The PDK used here is ASAP7 with modified .lib files: the timing, capacitance and power values were changed, while the .lef, .gds and wire RC files are unchanged. All results below are for the modified .lib, and differ from what the original PDK gives.

File: config.mk
export PLATFORM = asap7
export DESIGN_NAME = lingret_alu_pipe
export DESIGN_NICKNAME = d
export VERILOG_FILES = /design/src/rtl/lingret_alu_pipe.sv
export SDC_FILE = /design/constraint.sdc
export NUM_CORES = 1
export LEC_CHECK = 0
export BC_NLDM_LIB_FILES = /design/modified/asap7sc7p5t_AO_RVT_FF_nldm_211120.lib /design/modified/asap7sc7p5t_INVBUF_RVT_FF_nldm_220122.lib /design/modified/asap7sc7p5t_OA_RVT_FF_nldm_211120.lib /design/modified/asap7sc7p5t_SIMPLE_RVT_FF_nldm_211120.lib /design/modified/asap7sc7p5t_SEQ_RVT_FF_nldm_220123.lib
export BUFFER_PORTS_ARGS = -buffer_cell BUFx2_ASAP7_75t_R
export CAP_MARGIN = 20
export CORE_MARGIN = 0.75
export CORE_UTILIZATION = 51
export CORNER = BC
export DETAILED_ROUTE_END_ITERATION = 12
export HOLD_SLACK_MARGIN = 10.0
export PLACE_DENSITY = 0.86
export SLEW_MARGIN = 0
export SYNTH_ARGS = -nofsm -noshare
export SYNTH_HDL_FRONTEND = slang
export SYNTH_SLANG_ARGS = --single-unit
File: constraint.sdc
# times in ps, capacitances in fF
create_clock -name clk -period 480 [get_ports clk]
set_input_delay 96 -clock clk [delete_from_list [all_inputs] [get_ports clk]]
set_output_delay 96 -clock clk [all_outputs]
set_load 1 [all_outputs]
File: src/rtl/lingret_alu_pipe.sv
// rtl/lingret_alu_pipe.sv - handshaked Lingret ALU with registered result, flags and accumulator
//
// Purpose:
//   Accepts one instruction/operand pair per i_valid/o_ready transfer and
//   presents a registered result with {Z,N,C,V} flags under o_valid/i_ready.
//   Every result also loads an internal accumulator; instruction bit 3 (ACC)
//   substitutes the accumulator for operand A.
//
// Configuration:
//   LINGRET_ALU_MUL_EN - when defined, opcode 110 runs a WIDTH-cycle shift-add
//   multiplier (o_ready low while it runs). When undefined, opcode 110 gives
//   result 0 with latency 1, same as opcode 111.
//
// Ports:
//   clk            clock, all state on rising edge
//   rst            synchronous reset, active-high
//   i_valid        upstream request valid
//   o_ready        request can be accepted this cycle
//   i_instruction  [2:0] opcode, [3] ACC, [7:4] ignored
//   i_data_0       operand A (unless ACC)
//   i_data_1       operand B
//   o_valid        o_result/o_flags valid
//   i_ready        downstream accepts result
//   o_result       registered result
//   o_flags        {Z,N,C,V} of o_result

module lingret_alu_pipe #(
  parameter int WIDTH = 8
) (
  input  logic             clk,
  input  logic             rst,
  input  logic             i_valid,
  output logic             o_ready,
  input  logic [7:0]       i_instruction,
  input  logic [WIDTH-1:0] i_data_0,
  input  logic [WIDTH-1:0] i_data_1,
  output logic             o_valid,
  input  logic             i_ready,
  output logic [WIDTH-1:0] o_result,
  output logic [3:0]       o_flags
);

  localparam logic [2:0] OP_OR   = 3'b000;
  localparam logic [2:0] OP_NAND = 3'b001;
  localparam logic [2:0] OP_NOR  = 3'b010;
  localparam logic [2:0] OP_AND  = 3'b011;
  localparam logic [2:0] OP_ADD  = 3'b100;
  localparam logic [2:0] OP_SUB  = 3'b101;
  localparam logic [2:0] OP_MUL  = 3'b110;
  localparam logic [2:0] OP_ZERO = 3'b111;

  // Output / accumulator registers
  logic [WIDTH-1:0] result_q, result_d;
  logic [3:0]       flags_q, flags_d;
  logic             valid_q, valid_d;
  logic [WIDTH-1:0] acc_q, acc_d;

  // Instruction decode
  logic [2:0]       opcode;
  logic             use_acc;
  logic [WIDTH-1:0] op_a;
  logic [WIDTH-1:0] op_b;
  logic             unused_instr_bits;

  assign opcode            = i_instruction[2:0];
  assign use_acc           = i_instruction[3];
  assign op_a              = use_acc ? acc_q : i_data_0;
  assign op_b              = i_data_1;
  assign unused_instr_bits = ^i_instruction[7:4];

  logic accept;
  logic is_idle;
  logic start_single;

  // A new request may enter only when no multiply is running and the output
  // register is empty or draining on this same edge.
  assign o_ready = is_idle & (~valid_q | i_ready);
  assign accept  = i_valid & o_ready;

  // Single-cycle ALU
  logic [WIDTH:0]   add_full;
  logic [WIDTH:0]   sub_full;
  logic [WIDTH-1:0] alu_res;
  logic             alu_c;
  logic             alu_v;

  always_comb begin
    add_full = {1'b0, op_a} + {1'b0, op_b};
    sub_full = {1'b0, op_b} - {1'b0, op_a};
    alu_res  = '0;
    alu_c    = 1'b0;
    alu_v    = 1'b0;
    case (opcode)
      OP_OR:   alu_res = op_a | op_b;
      OP_NAND: alu_res = ~(op_a & op_b);
      OP_NOR:  alu_res = ~(op_a | op_b);
      OP_AND:  alu_res = op_a & op_b;
      OP_ADD: begin
        alu_res = add_full[WIDTH-1:0];
        alu_c   = add_full[WIDTH];
        alu_v   = (op_a[WIDTH-1] == op_b[WIDTH-1]) && (alu_res[WIDTH-1] != op_a[WIDTH-1]);
      end
      OP_SUB: begin
        // B - A; carry means "no borrow", i.e. B >= A unsigned
        alu_res = sub_full[WIDTH-1:0];
        alu_c   = ~sub_full[WIDTH];
        alu_v   = (op_b[WIDTH-1] != op_a[WIDTH-1]) && (alu_res[WIDTH-1] != op_b[WIDTH-1]);
      end
      // Multiply, when enabled, never loads from this path.
      OP_MUL:  alu_res = '0;
      OP_ZERO: alu_res = '0;
      default: alu_res = '0;
    endcase
  end

`ifdef LINGRET_ALU_MUL_EN
  localparam int CW = $clog2(WIDTH) + 1;

  typedef enum logic {
    S_IDLE = 1'b0,
    S_MUL  = 1'b1
  } state_t;

  state_t             state_q, state_d;
  logic [2*WIDTH-1:0] mcand_q, mcand_d;
  logic [2*WIDTH-1:0] prod_q, prod_d;
  logic [WIDTH-1:0]   mplier_q, mplier_d;
  logic [CW-1:0]      cnt_q, cnt_d;
  logic [2*WIDTH-1:0] prod_next;
  logic               mul_done;

  assign is_idle      = (state_q == S_IDLE);
  assign start_single = accept & (opcode != OP_MUL);

  // Shift-add: each cycle add the multiplicand if the current multiplier LSB
  // is set, then shift multiplicand left and multiplier right.
  always_comb begin
    state_d   = state_q;
    mcand_d   = mcand_q;
    prod_d    = prod_q;
    mplier_d  = mplier_q;
    cnt_d     = cnt_q;
    mul_done  = 1'b0;
    prod_next = prod_q + (mplier_q[0] ? mcand_q : '0);
    case (state_q)
      S_IDLE: begin
        if (accept && (opcode == OP_MUL)) begin
          state_d  = S_MUL;
          mcand_d  = {{WIDTH{1'b0}}, op_a};
          mplier_d = op_b;
          prod_d   = '0;
          cnt_d    = '0;
        end
      end
      S_MUL: begin
        prod_d   = prod_next;
        mcand_d  = mcand_q << 1;
        mplier_d = mplier_q >> 1;
        cnt_d    = cnt_q + 1'b1;
        if (cnt_q == CW'(WIDTH - 1)) begin
          mul_done = 1'b1;
          state_d  = S_IDLE;
        end
      end
      default: state_d = S_IDLE;
    endcase
  end

  always_ff @(posedge clk) begin
    if (rst) begin
      state_q  <= S_IDLE;
      mcand_q  <= '0;
      prod_q   <= '0;
      mplier_q <= '0;
      cnt_q    <= '0;
    end else begin
      state_q  <= state_d;
      mcand_q  <= mcand_d;
      prod_q   <= prod_d;
      mplier_q <= mplier_d;
      cnt_q    <= cnt_d;
    end
  end
`else
  assign is_idle      = 1'b1;
  assign start_single = accept;
`endif

  // Result register: holds while stalled, clears valid on drain unless a new
  // result lands on the same edge.
  always_comb begin
    result_d = result_q;
    flags_d  = flags_q;
    acc_d    = acc_q;
    valid_d  = valid_q & ~i_ready;
    if (start_single) begin
      result_d = alu_res;
      flags_d  = {alu_res == '0, alu_res[WIDTH-1], alu_c, alu_v};
      acc_d    = alu_res;
      valid_d  = 1'b1;
    end
`ifdef LINGRET_ALU_MUL_EN
    else if (mul_done) begin
      result_d = prod_next[WIDTH-1:0];
      flags_d  = {prod_next[WIDTH-1:0] == '0, prod_next[WIDTH-1],
                  |prod_next[2*WIDTH-1:WIDTH], 1'b0};
      acc_d    = prod_next[WIDTH-1:0];
      valid_d  = 1'b1;
    end
`endif
  end

  always_ff @(posedge clk) begin
    if (rst) begin
      result_q <= '0;
      flags_q  <= '0;
      valid_q  <= 1'b0;
      acc_q    <= '0;
    end else begin
      result_q <= result_d;
      flags_q  <= flags_d;
      valid_q  <= valid_d;
      acc_q    <= acc_d;
    end
  end

  assign o_valid  = valid_q;
  assign o_result = result_q;
  assign o_flags  = flags_q;

endmodule
File: asap7_excerpts/config.mk
# Some lines of asap7/config.mk
# A value set with ?= is a default, which the design's own settings replace.
export DONT_USE_CELLS          = *x1p*_ASAP7* *xp*_ASAP7*
export DONT_USE_CELLS          += SDF* ICG*
export MIN_ROUTING_LAYER       ?= M2
export MIN_CLK_ROUTING_LAYER   ?= M4
export MAX_ROUTING_LAYER       ?= M7
File: asap7_excerpts/tech.lef
# Some lines of asap7/lef/asap7_tech_1x_201209.lef
LAYER M2
  TYPE ROUTING ;
  DIRECTION HORIZONTAL ;
  WIDTH 0.018 ;
  PITCH 0.045 0.036 ;
END M2
LAYER M3
  TYPE ROUTING ;
  DIRECTION VERTICAL ;
  PITCH 0.036 ;
  WIDTH 0.018 ;
END M3
LAYER M4
  TYPE ROUTING ;
  DIRECTION HORIZONTAL ;
  PITCH 0.048 ;
  WIDTH 0.024 ;
END M4
LAYER M5
  TYPE ROUTING ;
  DIRECTION VERTICAL ;
  PITCH 0.048 ;
  WIDTH 0.024 ;
END M5
LAYER M6
  TYPE ROUTING ;
  DIRECTION HORIZONTAL ;
  PITCH 0.064 ;
  WIDTH 0.032 ;
END M6
LAYER M7
  TYPE ROUTING ;
  DIRECTION VERTICAL ;
  PITCH 0.064 ;
  WIDTH 0.032 ;
  TYPE ROUTING ;
  DIRECTION VERTICAL ;
END M7
# Some lines of asap7/lef/asap7sc7p5t_28_R_1x_220121a.lef
SITE asap7sc7p5t
  CLASS CORE ;
  SIZE 0.054 BY 0.270 ;
END asap7sc7p5t
File: asap7_excerpts/setRC.tcl
# Some lines of asap7/setRC.tcl
# kohm/um and fF/um, for estimates until the routed wires are extracted.
set_layer_rc -layer M2 -resistance 4.62311E-02 -capacitance 1.84542E-01
set_layer_rc -layer M3 -resistance 3.63251E-02 -capacitance 1.53955E-01
set_layer_rc -layer M4 -resistance 2.03083E-02 -capacitance 1.89434E-01
set_layer_rc -layer M5 -resistance 1.93005E-02 -capacitance 1.71593E-01
set_layer_rc -layer M6 -resistance 1.18619E-02 -capacitance 1.76146E-01
set_layer_rc -layer M7 -resistance 1.25311E-02 -capacitance 1.47030E-01
set_wire_rc -signal -resistance 3.23151E-02 -capacitance 1.73323E-01
set_wire_rc -clock -resistance 5.13971E-02 -capacitance 1.44549E-01
File: asap7_excerpts/modified/cells.lib
/* Modified .lib (not the original ASAP7 values) */
/* An excerpt, not the whole library; the values are the modified ones that the flow read. Cells:
   for some kinds of gate, the type with the most instances after synthesis of run 1. Some cells of
   the worst setup path after synthesis of run 1 are included. Some of that path's arcs have their
   delay table, with only the index points near the path's slews and loads. Of an arc's conditions,
   only those that set its delay on the path are kept. Further tables are examples, with their first
   few index points only. Units and nominal conditions, the same in each file, are given once.
   Everything else is left out. */
/* /design/modified/asap7sc7p5t_AO_RVT_FF_nldm_211120.lib (modified) */
library (asap7sc7p5t_AO_RVT_FF_nldm_211120) {
  delay_model : table_lookup;
  capacitive_load_unit (1,ff);
  leakage_power_unit : "1pW";
  time_unit : "1ps";
  voltage_unit : "1V";
  nom_voltage : 0.77;
  lu_table_template (delay_template_7x7_x1) {
    variable_1 : input_net_transition;
    variable_2 : total_output_net_capacitance;
  }
  cell (AO21x1_ASAP7_75t_R) {
    area : 0.08748;
    leakage_power () {
      value : 91.0368;
    }
    pin (Y) {
      direction : output;
      function : "(A1 * A2) + (B)";
    }
    pin (A1) {
      direction : input;
      capacitance : 0.657208;
      rise_capacitance : 0.657208;
      fall_capacitance : 0.648293;
    }
    pin (A2) {
      direction : input;
      capacitance : 0.672223;
      rise_capacitance : 0.672223;
      fall_capacitance : 0.672041;
    }
    pin (B) {
      direction : input;
      capacitance : 0.672531;
      rise_capacitance : 0.664427;
      fall_capacitance : 0.672531;
    }
  }
  cell (AO22x1_ASAP7_75t_R) {
    area : 0.13122;
    pin (Y) {
      direction : output;
      function : "(A1 * A2) + (B1 * B2)";
      timing () {
        related_pin : "B1";
        timing_sense : positive_unate;
        timing_type : combinational;
        when : "(!A1 * A2 * B2)";
        cell_fall (delay_template_7x7_x1) {
          index_1 ("10, 20");
          index_2 ("1.44, 2.88");
          values ( \
            "27.734, 32.8588", \
            "31.7489, 36.8027" \
          );
        }
      }
    }
    pin (A1) {
      direction : input;
      capacitance : 0.440028;
      rise_capacitance : 0.440028;
      fall_capacitance : 0.43978;
    }
    pin (A2) {
      direction : input;
      capacitance : 0.478159;
      rise_capacitance : 0.472288;
      fall_capacitance : 0.478159;
    }
    pin (B1) {
      direction : input;
      capacitance : 0.465855;
      rise_capacitance : 0.465855;
      fall_capacitance : 0.460352;
    }
    pin (B2) {
      direction : input;
      capacitance : 0.494097;
      rise_capacitance : 0.494097;
      fall_capacitance : 0.493485;
    }
  }
}
/* /design/modified/asap7sc7p5t_INVBUF_RVT_FF_nldm_220122.lib (modified) */
library (asap7sc7p5t_INVBUF_RVT_FF_nldm_211120) {
  lu_table_template (delay_template_7x7_x1) {
    variable_1 : input_net_transition;
    variable_2 : total_output_net_capacitance;
  }
  cell (BUFx2_ASAP7_75t_R) {
    area : 0.0729;
    leakage_power () {
      value : 57.4059;
    }
    pin (Y) {
      direction : output;
      function : "A";
    }
    pin (A) {
      direction : input;
      capacitance : 0.559731;
      rise_capacitance : 0.559731;
      fall_capacitance : 0.559405;
    }
  }
  cell (BUFx6f_ASAP7_75t_R) {
    area : 0.1458;
    pin (Y) {
      direction : output;
      function : "A";
      timing () {
        related_pin : "A";
        timing_sense : positive_unate;
        timing_type : combinational;
        cell_rise (delay_template_7x7_x1) {
          index_1 ("5, 10, 20");
          index_2 ("5.76, 11.52, 23.04");
          values ( \
            "17.3857, 21.3513, 28.6349", \
            "19.5012, 23.4324, 30.7129", \
            "22.9501, 26.8983, 34.223" \
          );
        }
      }
    }
    pin (A) {
      direction : input;
      capacitance : 1.29317;
      rise_capacitance : 1.29317;
      fall_capacitance : 1.28973;
    }
  }
  cell (INVx1_ASAP7_75t_R) {
    area : 0.04374;
    leakage_power () {
      value : 18.5912;
    }
    pin (Y) {
      direction : output;
      function : "!A";
      timing () {
        related_pin : "A";
        timing_sense : negative_unate;
        timing_type : combinational;
        cell_rise (delay_template_7x7_x1) {
          index_1 ("5, 10, 20, 40");
          index_2 ("1.44, 2.88, 5.76");
          values ( \
            "7.46082, 11.4855, 19.4237", \
            "9.21103, 13.2176, 21.1972", \
            "12.1323, 16.878, 24.8618", \
            "16.1555, 22.5127, 32.139" \
          );
        }
      }
    }
    pin (A) {
      direction : input;
      capacitance : 0.64953;
      rise_capacitance : 0.649494;
      fall_capacitance : 0.64953;
    }
  }
}
/* /design/modified/asap7sc7p5t_OA_RVT_FF_nldm_211120.lib (modified) */
library (asap7sc7p5t_OA_RVT_FF_nldm_211120) {
  lu_table_template (delay_template_7x7_x1) {
    variable_1 : input_net_transition;
    variable_2 : total_output_net_capacitance;
  }
  cell (OA21x2_ASAP7_75t_R) {
    area : 0.10206;
    leakage_power () {
      value : 130.232;
    }
    pin (Y) {
      direction : output;
      function : "(A1 * B) + (A2 * B)";
      timing () {
        related_pin : "B";
        timing_sense : positive_unate;
        timing_type : combinational;
        when : "(A1 * A2)";
        cell_fall (delay_template_7x7_x1) {
          index_1 ("10, 20");
          index_2 ("1.44, 2.88");
          values ( \
            "12.439, 14.2501", \
            "15.1296, 16.9735" \
          );
        }
      }
    }
    pin (A1) {
      direction : input;
      capacitance : 0.674009;
      rise_capacitance : 0.665031;
      fall_capacitance : 0.674009;
    }
    pin (A2) {
      direction : input;
      capacitance : 0.706854;
      rise_capacitance : 0.706854;
      fall_capacitance : 0.706779;
    }
    pin (B) {
      direction : input;
      capacitance : 0.69359;
      rise_capacitance : 0.69359;
      fall_capacitance : 0.685885;
    }
  }
}
/* /design/modified/asap7sc7p5t_SIMPLE_RVT_FF_nldm_211120.lib (modified) */
library (asap7sc7p5t_SIMPLE_RVT_FF_nldm_250407) {
  lu_table_template (delay_template_7x7) {
    variable_1 : input_net_transition;
    variable_2 : total_output_net_capacitance;
  }
  power_lut_template (power_template_7x7) {
    variable_1 : input_transition_time;
    variable_2 : total_output_net_capacitance;
  }
  cell (AND2x2_ASAP7_75t_R) {
    area : 0.08748;
    cell_leakage_power : 70.3699;
    leakage_power () {
      value : 70.3699;
    }
    pin (Y) {
      direction : output;
      function : "(A * B)";
      timing () {
        related_pin : "A";
        timing_sense : positive_unate;
        timing_type : combinational;
        cell_fall (delay_template_7x7) {
          index_1 ("5, 10, 20");
          index_2 ("1.44, 2.88");
          values ( \
            "22.4791, 25.9086", \
            "25.0645, 28.4941", \
            "30.1199, 33.5511" \
          );
        }
      }
      internal_power () {
        related_pin : "B";
        rise_power (power_template_7x7) {
          index_1 ("5, 10, 20");
          index_2 ("1.44, 2.88");
          values ( \
            "0.87776, 0.907072", \
            "0.864488, 0.890109", \
            "0.847785, 0.863632" \
          );
        }
      }
    }
    pin (A) {
      direction : input;
      capacitance : 0.441111;
      rise_capacitance : 0.441111;
      fall_capacitance : 0.432304;
    }
    pin (B) {
      direction : input;
      capacitance : 0.450069;
      rise_capacitance : 0.449388;
      fall_capacitance : 0.450069;
    }
  }
  cell (FAx1_ASAP7_75t_R) {
    area : 0.20412;
    pin (CON) {
      direction : output;
      function : "(!A * !B) + (!A * !CI) + (!B * !CI)";
    }
    pin (SN) {
      direction : output;
      function : "(A * B * !CI) + (A * !B * CI) + (!A * B * CI) + (!A * !B * !CI)";
      timing () {
        related_pin : "CON";
        timing_sense : negative_unate;
        timing_type : combinational_fall;
        when : "(A * B * !CI)";
        cell_fall (delay_template_7x7) {
          index_1 ("20, 40, 80");
          index_2 ("0.72, 1.44");
          values ( \
            "8.90579, 11.3225", \
            "11.2011, 14.4458", \
            "13.9467, 18.2521" \
          );
        }
      }
    }
    pin (A) {
      direction : input;
      capacitance : 1.85938;
      rise_capacitance : 1.85938;
      fall_capacitance : 1.85767;
    }
    pin (B) {
      direction : input;
      capacitance : 2.0402;
      rise_capacitance : 2.03723;
      fall_capacitance : 2.0402;
    }
    pin (CI) {
      direction : input;
      capacitance : 1.50267;
      rise_capacitance : 1.50063;
      fall_capacitance : 1.50267;
    }
  }
  cell (MAJx2_ASAP7_75t_R) {
    area : 0.13122;
    cell_leakage_power : 88.6966;
    leakage_power () {
      value : 88.6966;
    }
    pin (Y) {
      direction : output;
      function : "(A * B) + (A * C) + (B * C)";
    }
    pin (A) {
      direction : input;
      capacitance : 0.600681;
      rise_capacitance : 0.600681;
      fall_capacitance : 0.600403;
    }
    pin (B) {
      direction : input;
      capacitance : 1.13814;
      rise_capacitance : 1.12808;
      fall_capacitance : 1.13814;
    }
    pin (C) {
      direction : input;
      capacitance : 0.980125;
      rise_capacitance : 0.977804;
      fall_capacitance : 0.980125;
    }
  }
  cell (NAND2x1_ASAP7_75t_R) {
    area : 0.08748;
    cell_leakage_power : 38.7021;
    leakage_power () {
      value : 38.7021;
    }
    pin (Y) {
      direction : output;
      function : "(!A) + (!B)";
      timing () {
        related_pin : "A";
        timing_sense : negative_unate;
        timing_type : combinational;
        cell_rise (delay_template_7x7) {
          index_1 ("5, 10, 20");
          index_2 ("0.72, 1.44");
          values ( \
            "11.3998, 14.3431", \
            "13.8092, 16.7701", \
            "18.0726, 21.5956" \
          );
        }
      }
    }
    pin (A) {
      direction : input;
      capacitance : 0.841604;
      rise_capacitance : 0.841604;
      fall_capacitance : 0.815342;
    }
    pin (B) {
      direction : input;
      capacitance : 0.842829;
      rise_capacitance : 0.841573;
      fall_capacitance : 0.842829;
    }
  }
  cell (NOR2x1_ASAP7_75t_R) {
    area : 0.08748;
    cell_leakage_power : 25.6888;
    leakage_power () {
      value : 25.6888;
    }
    pin (Y) {
      direction : output;
      function : "(!A * !B)";
      timing () {
        related_pin : "A";
        timing_sense : negative_unate;
        timing_type : combinational;
        cell_fall (delay_template_7x7) {
          index_1 ("10, 20");
          index_2 ("0.72, 1.44");
          values ( \
            "8.89832, 10.7904", \
            "11.3069, 13.7054" \
          );
        }
      }
    }
    pin (A) {
      direction : input;
      capacitance : 1.23107;
      rise_capacitance : 1.18961;
      fall_capacitance : 1.23107;
    }
    pin (B) {
      direction : input;
      capacitance : 1.24773;
      rise_capacitance : 1.24773;
      fall_capacitance : 1.24552;
    }
  }
  cell (OR3x1_ASAP7_75t_R) {
    area : 0.08748;
    cell_leakage_power : 74.9909;
    leakage_power () {
      value : 74.9909;
    }
    pin (Y) {
      direction : output;
      function : "(A) + (B) + (C)";
    }
    pin (A) {
      direction : input;
      capacitance : 0.575252;
      rise_capacitance : 0.575252;
      fall_capacitance : 0.574171;
    }
    pin (B) {
      direction : input;
      capacitance : 0.539605;
      rise_capacitance : 0.529285;
      fall_capacitance : 0.539605;
    }
    pin (C) {
      direction : input;
      capacitance : 0.568716;
      rise_capacitance : 0.557183;
      fall_capacitance : 0.568716;
    }
  }
  cell (OR4x1_ASAP7_75t_R) {
    area : 0.10206;
    pin (Y) {
      direction : output;
      function : "(A) + (B) + (C) + (D)";
      timing () {
        related_pin : "A";
        timing_sense : positive_unate;
        timing_type : combinational;
        cell_fall (delay_template_7x7) {
          index_1 ("5, 10, 20, 40");
          index_2 ("0.72, 1.44");
          values ( \
            "30.1627, 34.1588", \
            "31.6212, 35.6228", \
            "35.3808, 39.3629", \
            "42.1604, 46.2828" \
          );
        }
      }
    }
    pin (A) {
      direction : input;
      capacitance : 0.578098;
      rise_capacitance : 0.578098;
      fall_capacitance : 0.576734;
    }
    pin (B) {
      direction : input;
      capacitance : 0.540008;
      rise_capacitance : 0.529887;
      fall_capacitance : 0.540008;
    }
    pin (C) {
      direction : input;
      capacitance : 0.538854;
      rise_capacitance : 0.527706;
      fall_capacitance : 0.538854;
    }
    pin (D) {
      direction : input;
      capacitance : 0.55479;
      rise_capacitance : 0.54267;
      fall_capacitance : 0.55479;
    }
  }
  cell (XNOR2x2_ASAP7_75t_R) {
    area : 0.16038;
    cell_leakage_power : 95.7063;
    leakage_power () {
      value : 95.7063;
    }
    pin (Y) {
      direction : output;
      function : "(A * B) + (!A * !B)";
      timing () {
        related_pin : "A";
        timing_sense : non_unate;
        timing_type : combinational;
        cell_rise (delay_template_7x7) {
          index_1 ("5, 10, 20");
          index_2 ("1.44, 2.88");
          values ( \
            "21.7721, 24.1528", \
            "22.9852, 25.3717", \
            "25.1085, 27.4919" \
          );
        }
      }
      internal_power () {
        related_pin : "B";
        rise_power (power_template_7x7) {
          index_1 ("5, 10, 20");
          index_2 ("1.44, 2.88, 5.76");
          values ( \
            "1.23001, 1.24942, 1.26589", \
            "1.21826, 1.23651, 1.25399", \
            "1.21114, 1.22975, 1.2474" \
          );
        }
      }
    }
    pin (A) {
      direction : input;
      capacitance : 0.800858;
      rise_capacitance : 0.796114;
      fall_capacitance : 0.800858;
    }
    pin (B) {
      direction : input;
      capacitance : 0.750612;
      rise_capacitance : 0.750612;
      fall_capacitance : 0.679481;
    }
  }
}
/* /design/modified/asap7sc7p5t_SEQ_RVT_FF_nldm_220123.lib (modified) */
library (asap7sc7p5t_SEQ_RVT_FF_nldm_220123) {
  lu_table_template (delay_template_7x7) {
    variable_1 : input_net_transition;
    variable_2 : total_output_net_capacitance;
  }
  power_lut_template (passive_power_template_7x1) {
    variable_1 : input_transition_time;
  }
  cell (DFFHQNx1_ASAP7_75t_R) {
    area : 0.2916;
    leakage_power () {
      value : 85.8979;
    }
    pin (QN) {
      direction : output;
      function : "IQN";
      timing () {
        related_pin : "CLK";
        timing_sense : non_unate;
        timing_type : rising_edge;
        cell_rise (delay_template_7x7) {
          index_1 ("5, 10, 20");
          index_2 ("0.72, 1.44, 2.88");
          values ( \
            "40.8434, 44.8743, 51.4648", \
            "42.7466, 46.7294, 53.3274", \
            "45.849, 49.8822, 56.4715" \
          );
        }
      }
    }
    pin (CLK) {
      direction : input;
      capacitance : 0.438488;
      rise_capacitance : 0.434657;
      fall_capacitance : 0.438488;
      internal_power () {
        when : "(!D * !QN)";
        fall_power (passive_power_template_7x1) {
          index_1 ("5, 10, 20");
          values ( \
            "0.70074, 0.695084, 0.69005" \
          );
        }
      }
    }
    pin (D) {
      direction : input;
      capacitance : 0.521934;
      rise_capacitance : 0.521934;
      fall_capacitance : 0.520175;
    }
    ff (IQN,IQNN) {
      clocked_on : "CLK";
      next_state : "!D";
    }
  }
}
# results with the modified .lib
# Cells and area after synthesis of run 1, for the excerpt's cell types
# lib_cell count total_area_um2
set synth_cells_by_type {}
lappend synth_cells_by_type {INVx1 30 1.312}
lappend synth_cells_by_type {AND2x2 24 2.100}
lappend synth_cells_by_type {NAND2x1 21 1.837}
lappend synth_cells_by_type {OA21x2 16 1.633}
lappend synth_cells_by_type {AO21x1 16 1.400}
lappend synth_cells_by_type {XNOR2x2 14 2.245}
lappend synth_cells_by_type {DFFHQNx1 12 3.499}
lappend synth_cells_by_type {BUFx2 12 0.875}
lappend synth_cells_by_type {OR3x1 10 0.875}
lappend synth_cells_by_type {OR4x1 9 0.919}
lappend synth_cells_by_type {NOR2x1 8 0.700}
lappend synth_cells_by_type {MAJx2 6 0.787}
lappend synth_cells_by_type {FAx1 4 0.816}
lappend synth_cells_by_type {BUFx6f 1 0.146}
lappend synth_cells_by_type {AO22x1 1 0.131}
lappend synth_cells_by_type {{other types (26)} 84 11.066}
lappend synth_cells_by_type {{all cells} 268 30.341}

# Slew, load and delay along the worst setup path after synthesis of run 1
# OpenSTA, ideal clock, no wires.
dict set report synth_launch {
  kind {input to register}
  input_arrival_ps 96.0
}
# lib_cell pins edge_in_out input_slew_ps fanout load_cap_fF arc_delay_ps t_out_ps
set synth_path_arcs {}
lappend synth_path_arcs {BUFx6f A->Y rise->rise 0.0 10 10.50 18.6 114.6}
lappend synth_path_arcs {AND2x4 B->Y rise->rise 18.7 2 1.72 25.4 140.0}
lappend synth_path_arcs {NOR2x1 A->Y rise->fall 10.4 2 1.32 10.6 150.6}
lappend synth_path_arcs {INVx1 A->Y fall->rise 12.2 3 5.20 20.5 171.1}
lappend synth_path_arcs {FAx1 B->CON rise->fall 34.6 2 1.49 19.0 190.1}
lappend synth_path_arcs {INVx1 A->Y fall->rise 23.4 2 2.67 17.1 207.2}
lappend synth_path_arcs {FAx1 B->CON rise->fall 22.1 4 4.10 25.2 232.4}
lappend synth_path_arcs {AO21x1 B->Y fall->fall 39.7 2 1.64 31.0 263.3}
lappend synth_path_arcs {AO22x1 B1->Y fall->fall 15.5 3 1.88 31.5 294.8}
lappend synth_path_arcs {AO222x2 B1->Y fall->fall 17.6 3 2.34 43.7 338.5}
lappend synth_path_arcs {AND2x2 A->Y fall->fall 17.5 1 1.50 29.0 367.5}
lappend synth_path_arcs {FAx1 CI->CON fall->rise 11.5 1 1.35 15.2 382.7}
lappend synth_path_arcs {FAx1 CON->SN rise->fall 26.0 1 0.58 9.1 391.8}
lappend synth_path_arcs {OR4x1 A->Y fall->fall 14.9 1 0.69 33.3 425.1}
lappend synth_path_arcs {OA21x2 B->Y fall->fall 13.8 1 0.49 12.3 437.4}
lappend synth_path_arcs {AND3x2 C->Y fall->fall 5.5 2 1.77 21.0 458.3}
lappend synth_path_arcs {AO33x2 B1->Y fall->fall 11.2 1 0.52 34.5 492.8}
dict set report synth_capture {
  arrival_time_ps 492.8
  required_ps 466.4
  slack_ps -26.4
}

# results with the modified .lib
==> flow_summary.json, run 1 <==
{
  "syn_nets": 300,
  "setup_viol": 0,
  "cts_sinks": 12,
  "required_ps": 508,
  "finalHoldViolations": 0,
  "p_leak_nw": 18.6,
  "cts-resized-gates": 0,
  "dieHeight_um": 9.21,
  "hold_depth": 1,
  "setup_slack_ps": 22.5,
  "status": "finished, final reports clean",
  "crit_path_max_incr_delay_ps": 43,
  "cts_tree": "built",
  "synth_cell_types": 41,
  "grt_pass1_vias": 2454,
  "drcViolationCount": 0,
  "drtPass1Iterations": 4,
  "rrSetupSlack_ps": 56,
  "finClkSkew_ps": 2.21,
  "hold_path_startpoint": "o_result[1]",
  "num_antenna_cells": 0,
  "r2r-start": "o_result[0]",
  "hold_path_end": "o_result[1]",
  "rsz0062_at_grt": "false",
  "worstPathArrival_ps": 486,
  "port_buffers": 37,
  "layout_commonest_cell": "BUFx2",
  "io_pins": 42,
  "ys.flop_type": "DFFHQNx1",
  "cp-start-kind": "input pin",
  "die_x_um": 9.21,
  "design.core.area_um2": 58.0,
  "crit_top_cell": "FAx1",
  "powerDensity_nw_per_um2": 5500,
  "r2r_cells": 17,
  "period_needed_ps": 457,
  "synth-async-reset-ratio": 0,
  "syn_area_um2": 30.3,
  "drive_gt1_frac": 0.511,
  "register_area_um2": 3.50,
  "drt_wl_total_um": 663,
  "maxClockFrequency_mhz": 2190,
  "root_buffer": "BUFx2",
  "ant_nets": 0,
  "grt_max_degree": 19,
  "drt-vias-per-instance": 7.21,
  "multi_input_area_um2": 24.5,
  "gp_congestion": 0.570,
  "die_area_um2": 84.9,
  "critPathBufInv": 4,
  "cts_buffers": 3,
  "place_hpwl_um": 549,
  "row_count": 28,
  "final_cell_mix": "BUFx2, INVx1, AND2x2",
  "hold_buffers": 0,
  "areaGrowthSynthToFinish_pct": 18.0,
  "clockBufferDepth": 2,
  "fin_crit_sh": 0.953,
  "relSlewSlack": 0.697,
  "dp_slack_ps": -23.5,
  "dp_cells": 365,
  "fin_area_um2": 35.8,
  "insertion_delay_ps": 41,
  "placed_area_um2": 35.4,
  "hold_ws_ps": 52.0,
  "min_path_type": "reg -> reg",
  "end_kind": "flop",
  "slew_violations": 0,
  "critPathKind": "in -> reg",
  "first_iter_violations": 69,
  "yosysWarnings": 1,
  "synthCells": 268,
  "avgRoutedWirePerCell_um": 1.80,
  "final_cells": 369,
  "tightest_slew_ps": 97.1,
  "syn_avg_cell_area_um2": 0.113,
  "r2r_end": "o_flags[2]",
  "vias": 2662,
  "grt_util_all_layers": 0.0951,
  "htreeDepth": 1,
  "crit_path_top_delay_cell": "AO222x2",
  "critPathTopFamily": "simple AND/OR/NAND/NOR gates",
  "grt_pass1_wl_mm": 1.08,
  "vdd.ir_drop.worst_mv": 1.23,
  "path_max_fanout": 5,
  "post-cts-setup-buffers": 0,
  "overflow": 0,
  "ys_seq_area_frac": 0.115,
  "path_cells": "BUFx2 > INVx3 > NAND2x1 > AND2x4 > NOR2x1 > FAx1 > INVx1 > FAx1 > AO21x1 > AO22x2 > AO222x2 > AND2x4 > FAx1 > OR4x1 > OA21x2 > AND3x2 > BUFx3 > AOI21x1",
  "start_util": 0.523,
  "ys_ff_latch": 12,
  "maxCapViolCount": 0,
  "clkTransAtPathRegs_ps": 20,
  "fill_cells": 325,
  "fin_nets": 346
}
==> per-stage QoR <==
stage	utilization	power, mW	setup TNS (ps)
after floorplan	-	0.144	-2.84
after global placement	0.611	0.165	-34.9
after detailed placement	0.611	0.166	-43.3
after CTS	0.617	0.197	0
after global routing	0.617	0.203	0
final	0.617	0.197	0
==> final cells by class <==
type | instances | area share
Inverter | 34 | 0.0440
Multi-Input combinational cell | 209 | 0.685
Sequential cell | 12 | 0.0978
Tap cell | 56 | 0.0456
Timing Repair Buffer | 54 | 0.117
Clock buffer | 4 | 0.0110
==> cell families (layout without fill, tap and decap cells) <==
group                      after synthesis  after routing  share of synthesized area
and+or+nand+nor                         94             94                      0.295
AOI/OAI and AO/OA                       91             91                      0.378
buffers and inverters                   47             92                     0.0851
xor gates and xnor gates                14             14                     0.0740
DFF                                     12             12                      0.115
adders and majority gates               10             10                     0.0529
==> state kept, by name (all words and copies together), names as in the netlist <==
register  flops
o_result      7
o_flags       4
o_valid       1
==> metal layers <==
layer  vias to the layer above  GRT usage  wire [µm]
M1                        1043          -          -
M2                        1432      0.208        239
M3                         164      0.204        337
M4                          23     0.0143         67
M5                           0     0.0289         18
M6                           0          0          0
M7                           -          0          0
==> cells in the mapped netlist, types with 2 or more instances <==
cell type | count | area share
AND2x2 | 24 | 0.069
AND2x4 | 3 | 0.014
AND3x1 | 7 | 0.020
AO21x1 | 16 | 0.046
AO221x1 | 5 | 0.024
AO31x2 | 2 | 0.015
AO32x1 | 4 | 0.015
AO33x2 | 2 | 0.0096
AOI211x1 | 6 | 0.035
AOI21x1 | 7 | 0.027
AOI221x1 | 2 | 0.013
BUFx2 | 12 | 0.029
DFFHQNx1 | 12 | 0.12
FAx1 | 4 | 0.027
INVx1 | 30 | 0.043
INVx2 | 3 | 0.0058
MAJx2 | 6 | 0.026
NAND2x1 | 21 | 0.061
NAND2x2 | 5 | 0.024
NOR2x1 | 8 | 0.023
OA211x2 | 10 | 0.038
OA21x2 | 16 | 0.054
OA222x2 | 2 | 0.012
OA31x2 | 2 | 0.014
OAI21x1 | 8 | 0.031
OAI22x1 | 4 | 0.019
OR2x2 | 3 | 0.0086
OR3x1 | 10 | 0.029
OR4x1 | 9 | 0.030
XNOR2x2 | 14 | 0.074
==> power breakdown <==
part           internal (mW)  switching (mW)  leakage [nW]
combinational         0.0659          0.0583          17.3
sequential            0.0397         0.00158          1.10
clock                 0.0201          0.0115         0.187
total                  0.126          0.0714          18.6
==> how the worst max path moves through the flow <==
| stage | start | slack [ps] | cells past startpoint | end |
|---|---|---|---|---|
| finish | i_instruction[3] | 23 | 18 | o_flags[2] |
| global placement | i_instruction[3] | -19 | 17 | o_flags[3] |
| floorplan | i_instruction[3] | -3 | 16 | o_flags[3] |
| detailed placement | i_instruction[3] | -23 | 17 | o_flags[3] |
| CTS | i_instruction[3] | 25 | 18 | o_flags[2] |
| global route | i_instruction[3] | 8 | 18 | o_flags[2] |
(Power assumes the default switching activity.)
==> run 2: changes to the inputs <==
--- a/config.mk
+++ b/config.mk
@@ -13,7 +13,8 @@
 export CORNER = BC
 export DETAILED_ROUTE_END_ITERATION = 12
 export HOLD_SLACK_MARGIN = 10.0
-export PLACE_DENSITY = 0.86
+export PLACE_DENSITY = 0.83
+export SKIP_CTS_REPAIR_TIMING = 1
 export SLEW_MARGIN = 0
 export SYNTH_ARGS = -nofsm -noshare
 export SYNTH_HDL_FRONTEND = slang
==> constraint.sdc (replaced) <==
# times in ps, capacitances in fF
create_clock -name clk -period 500 [get_ports clk]
set_input_delay 100 -clock clk [delete_from_list [all_inputs] [get_ports clk]]
set_output_delay 100 -clock clk [all_outputs]
set_load 1 [all_outputs]
# results with the modified .lib
==> run 2 against run 1 <==
Compared with the run above: design area fell by 0.98%; critical path depth is the same; critical endpoint unchanged; largest cell class unchanged; wire length down 3.2%; global-route usage decreased by 0.14 points; sequential power decreased by 4%; hold slack worse by 0.42 ps.
==> flow_summary.json, run 2 (synthesis gave the netlist of run 1 again) <==
{
  "rsz0062_at_grt": "false",
  "drt-vias-per-instance": 7.20,
  "die_area_um2": 84.9,
  "drive_gt1_frac": 0.502,
  "grt_util_all_layers": 0.0937,
  "r2r_cells": 17,
  "fin_area_um2": 35.4,
  "total_power_mw": 0.187,
  "num_antenna_cells": 0,
  "avgRoutedWirePerCell_um": 1.75,
  "status": "finished, final reports clean",
  "register_area_um2": 3.50,
  "gp_congestion": 0.573,
  "relSlewSlack": 0.691,
  "powerDensity_nw_per_um2": 5280,
  "drt_wl_total_um": 642,
  "finClkSkew_ps": 1.99,
  "slew_violations": 0,
  "areaGrowthSynthToFinish_pct": 16.8,
  "insertion_delay_ps": 41,
  "maxClockFrequency_mhz": 2170,
  "grt_pass1_wl_mm": 1.07,
  "cts_tree": "built",
  "cp-start-kind": "input pin",
  "p_leak_nw": 18.3,
  "worstPathArrival_ps": 489,
  "clkTransAtPathRegs_ps": 20,
  "final_cell_mix": "BUFx2, INVx1, AND2x2",
  "grt_pass1_vias": 2502,
  "placed_area_um2": 35.1,
  "crit_start": "i_instruction[3]",
  "critPathKind": "in -> reg",
  "ant_nets": 0,
  "endpoint": "o_flags[2]",
  "dieHeight_um": 9.21,
  "io_pins": 42,
  "htreeDepth": 1,
  "vdd.ir_drop.worst_mv": 1.21,
  "overflow": 0,
  "vias": 2643,
  "start_util": 0.523,
  "required_ps": 528,
  "cts_sinks": 12,
  "period_needed_ps": 462,
  "rrSetupSlack_ps": 73,
  "multi_input_area_um2": 24.3,
  "dp_slack_ps": -6.97,
  "path_max_fanout": 5,
  "cts_buffers": 3,
  "fill_cells": 322,
  "r2r_end": "o_flags[2]",
  "grt_max_degree": 19,
  "die_x_um": 9.21,
  "drtPass1Iterations": 4,
  "hold_ws_ps": 51.6,
  "final_cells": 367,
  "largest_register_ffs": 7,
  "clockBufferDepth": 2,
  "port_buffers": 37,
  "finalHoldViolations": 0,
  "first_iter_violations": 52,
  "setup_viol": 0,
  "drcViolationCount": 0,
  "tightest_slew_ps": 99.0,
  "root_buffer": "BUFx2",
  "end_kind": "flop",
  "layout_commonest_cell": "BUFx2",
  "dp_cells": 363,
  "setup_slack_ps": 38.5,
  "fin_crit_sh": 0.923,
  "row_count": 28,
  "fin_nets": 344,
  "place_hpwl_um": 533,
  "min_path_type": "reg -> reg",
  "maxCapViolCount": 0,
  "r2r-start": "o_result[1]",
  "design.core.area_um2": 58.0
}
run 2: changes by cell type in the layout (fill, tap and decap cells not counted), sizes merged:
cell | before | now
BUF | 58 | 56
run 2: final cells by class:
| cell class | count | share of cell area |
|---|---|---|
| repair buffers | 52 | 0.113 |
| clock buffers | 4 | 0.0111 |
| inverters | 34 | 0.0444 |
| multi-input cells | 209 | 0.687 |
| flip-flops and latches | 12 | 0.0987 |
| well taps | 56 | 0.0461 |
run 2: metrics by stage:
step / setup TNS (ps) / util
floorplan: 0 / -
global placement: -1.98 / 0.605
detailed placement: -10.2 / 0.605
CTS: 0 / 0.611
global route: 0 / 0.611
finish: 0 / 0.611
run 2: per-layer routing:
layer  wire [µm]  up-vias  track usage
M7             0        -            0
M6             0        0            0
M5            13        0       0.0190
M4            55       28       0.0124
M3           328      152        0.205
M2           245     1423        0.211
M1             -     1040            -
run 2: worst min path at each step:
stage                            from           to  slack (ps)  cells after the start
after floorplan           o_result[1]  o_result[1]          49                      1
after global placement    o_result[5]  o_result[5]          51                      1
after detailed placement  o_result[1]  o_result[1]          51                      1
after CTS                 o_result[1]  o_result[1]          51                      1
after global routing      o_result[5]  o_result[5]          55                      1
final                     o_result[1]  o_result[1]          52                      1
run 2: report_power, final:
group	switching, mW	internal, mW
registers	0.00147	0.0381
logic	0.0553	0.0618
clock network	0.0112	0.0193
run 2: worst max-delay path, cell delays in order:
cell	delay (ps)
BUFx2	23
INVx3	11
NAND2x1	14
AND2x4	27
NOR2x1	10
FAx1	15
INVx1	17
FAx1	21
AO21x1	29
AO22x2	30
AO222x2	40
AND2x2	28
FAx1	25
OR4x1	35
OA21x2	13
AND3x2	20
BUFx3	18
AOI21x1	10
==> run 3: changes to the inputs <==
--- a/config.mk
+++ b/config.mk
@@ -11,9 +11,10 @@
 export CORE_MARGIN = 0.75
 export CORE_UTILIZATION = 51
 export CORNER = BC
+export CTS_BUF_LIST = BUFx8_ASAP7_75t_R
 export DETAILED_ROUTE_END_ITERATION = 12
 export HOLD_SLACK_MARGIN = 10.0
-export PLACE_DENSITY = 0.83
+export PLACE_DENSITY = 0.78
 export SKIP_CTS_REPAIR_TIMING = 1
 export SLEW_MARGIN = 0
 export SYNTH_ARGS = -nofsm -noshare
==> constraint.sdc (replaced) <==
# times in ps, capacitances in fF
create_clock -name clk -period 380 [get_ports clk]
set_input_delay 76 -clock clk [delete_from_list [all_inputs] [get_ports clk]]
set_output_delay 76 -clock clk [all_outputs]
set_load 1 [all_outputs]
# results with the modified .lib
==> run 3 against run 2 <==
Compared with the run above: the flow now finishes with violations (negative setup slack); sequential power is 33% higher; core utilization up 7.9 points; combinational power increased by 53%; largest power group unchanged.
==> flow_summary.json, run 3 (synthesis gave the netlist of run 1 again) <==
{
  "status": "complete, but fails checks",
  "avgRoutedWirePerCell_um": 1.70,
  "die_x_um": 9.21,
  "drcViolationCount": 0,
  "p_leak_nw": 21.3,
  "hold_path_startpoint": "o_result[5]",
  "crit_top_cell": "FAx1",
  "fin_nets": 386,
  "maxCapViolCount": 0,
  "cts_buffers": 3,
  "powerDensity_nw_per_um2": 7540,
  "num_antenna_cells": 0,
  "final_cell_mix": "BUFx3, BUFx2, INVx1",
  "areaGrowthSynthToFinish_pct": 31.9,
  "drt_wl_total_um": 694,
  "critPathTopFamily": "simple AND/OR/NAND/NOR gates",
  "fin_area_um2": 40.0,
  "cts_sinks": 12,
  "cp-start-kind": "input pin",
  "start_util": 0.523,
  "finalHoldViolations": 0,
  "drtPass1Iterations": 4,
  "dieHeight_um": 9.21,
  "htreeDepth": 1,
  "vdd.ir_drop.worst_mv": 1.85,
  "placed_area_um2": 38.8,
  "rrSetupSlack_ps": -41,
  "grt_util_all_layers": 0.100,
  "ant_nets": 0,
  "io_pins": 42,
  "clkTransAtPathRegs_ps": 12,
  "root_buffer": "BUFx8",
  "grt_pass1_vias": 2571,
  "design.core.area_um2": 58.0,
  "hold_path_end": "o_result[5]",
  "r2r_cells": 17,
  "clockBufferDepth": 2,
  "finClkSkew_ps": 1.02,
  "rsz0062_at_grt": "true",
  "path_max_fanout": 4,
  "maxClockFrequency_mhz": 2370,
  "r2r_end": "o_flags[2]",
  "required_ps": 411,
  "cts_tree": "built",
  "setup_viol": 2,
  "final_core_util": 0.690,
  "first_iter_violations": 100,
  "critPathBufInv": 4,
  "die_area_um2": 84.9,
  "drt-vias-per-instance": 6.87,
  "crit_path_top_delay_cell": "AO222x2",
  "r2r-start": "o_result[1]",
  "drive_gt1_frac": 0.575,
  "setup_slack_ps": -41.4,
  "register_area_um2": 3.50,
  "largest_register_ffs": 7,
  "row_count": 28,
  "multi_input_area_um2": 24.7,
  "tightest_slew_ps": 99.2,
  "relSlewSlack": 0.690,
  "critPathKind": "in -> reg",
  "port_buffers": 37,
  "end_kind": "flop",
  "slew_violations": 0,
  "place_hpwl_um": 592,
  "insertion_delay_ps": 44,
  "layout_commonest_cell": "BUFx3",
  "gp_congestion": 0.566,
  "min_path_type": "reg -> reg",
  "grt_max_degree": 13,
  "hold_ws_ps": 52.8,
  "worstPathArrival_ps": 453,
  "overflow": 0,
  "crit_path_max_incr_delay_ps": 41,
  "fill_cells": 327,
  "grt_pass1_wl_mm": 1.14,
  "hold_depth": 1,
  "path_cells": "BUFx4f > INVx3 > NAND2x2 > AND2x4 > NOR2x2 > FAx1 > INVx1 > FAx1 > AO21x1 > AO22x2 > AO222x2 > AND2x4 > FAx1 > OR4x1 > OA21x2 > AND3x2 > BUFx3 > AOI21x1",
  "violations": "negative setup slack",
  "vias": 2810,
  "total_power_mw": 0.302,
  "period_needed_ps": 421,
  "fin_crit_sh": 1.11
}
## run 3: cell types whose count changed in the layout (fill, tap and decap cells not counted), moves of 3 or more
cell,change
BUFx8,+3
BUFx2,-4
BUFx3,+39
BUFx6f,+3
## run 3: area by class of cell
cell class                 instances  share of cell area
clock buffer                       4              0.0175
multi-input combinational        209               0.617
sequential                        12              0.0875
tap                               56              0.0408
inverter                          34              0.0397
timing repair buffer              94               0.198
## run 3: how the worst max path moves through the flow
stage                           from          to  slack [ps]  cells past startpoint
floorplan           i_instruction[3]  o_flags[3]         -83                     16
global placement    i_instruction[3]  o_flags[3]         -93                     17
detailed placement  i_instruction[3]  o_flags[3]        -101                     17
CTS                 i_instruction[3]  o_flags[2]         -51                     18
global route             o_result[1]  o_flags[2]         -53                     17
finish              i_instruction[3]  o_flags[2]         -41                     18
## run 3: layer usage
metal / up-vias / routed length (µm) / global-route usage
M6: 0 / 0 / 0
M2: 1478 / 273 / 0.242
M4: 28 / 59 / 0.00952
M7: - / 0 / 0
M5: 0 / 17 / 0.0254
M1: 1123 / - / -
M3: 181 / 343 / 0.205
## run 3: metrics by stage
stage | worst slack (ps) | TNS, ps | cells
floorplan | -82.8 | -145 | 268
global placement | -93.3 | -257 | 402
detailed placement | -101 | -288 | 402
CTS | -50.9 | -96.0 | 406
global route | -52.9 | -99.4 | 409
finish | -41.4 | -77.1 | 409
## run 3: report_power, final
| group | internal (mW) | switching [mW] | leakage, nW | total (mW) |
|---|---|---|---|---|
| clock network | 0.0538 | 0.0160 | 0.402 | 0.0698 |
| logic | 0.101 | 0.0781 | 19.8 | 0.179 |
| registers | 0.0505 | 0.00195 | 1.10 | 0.0524 |
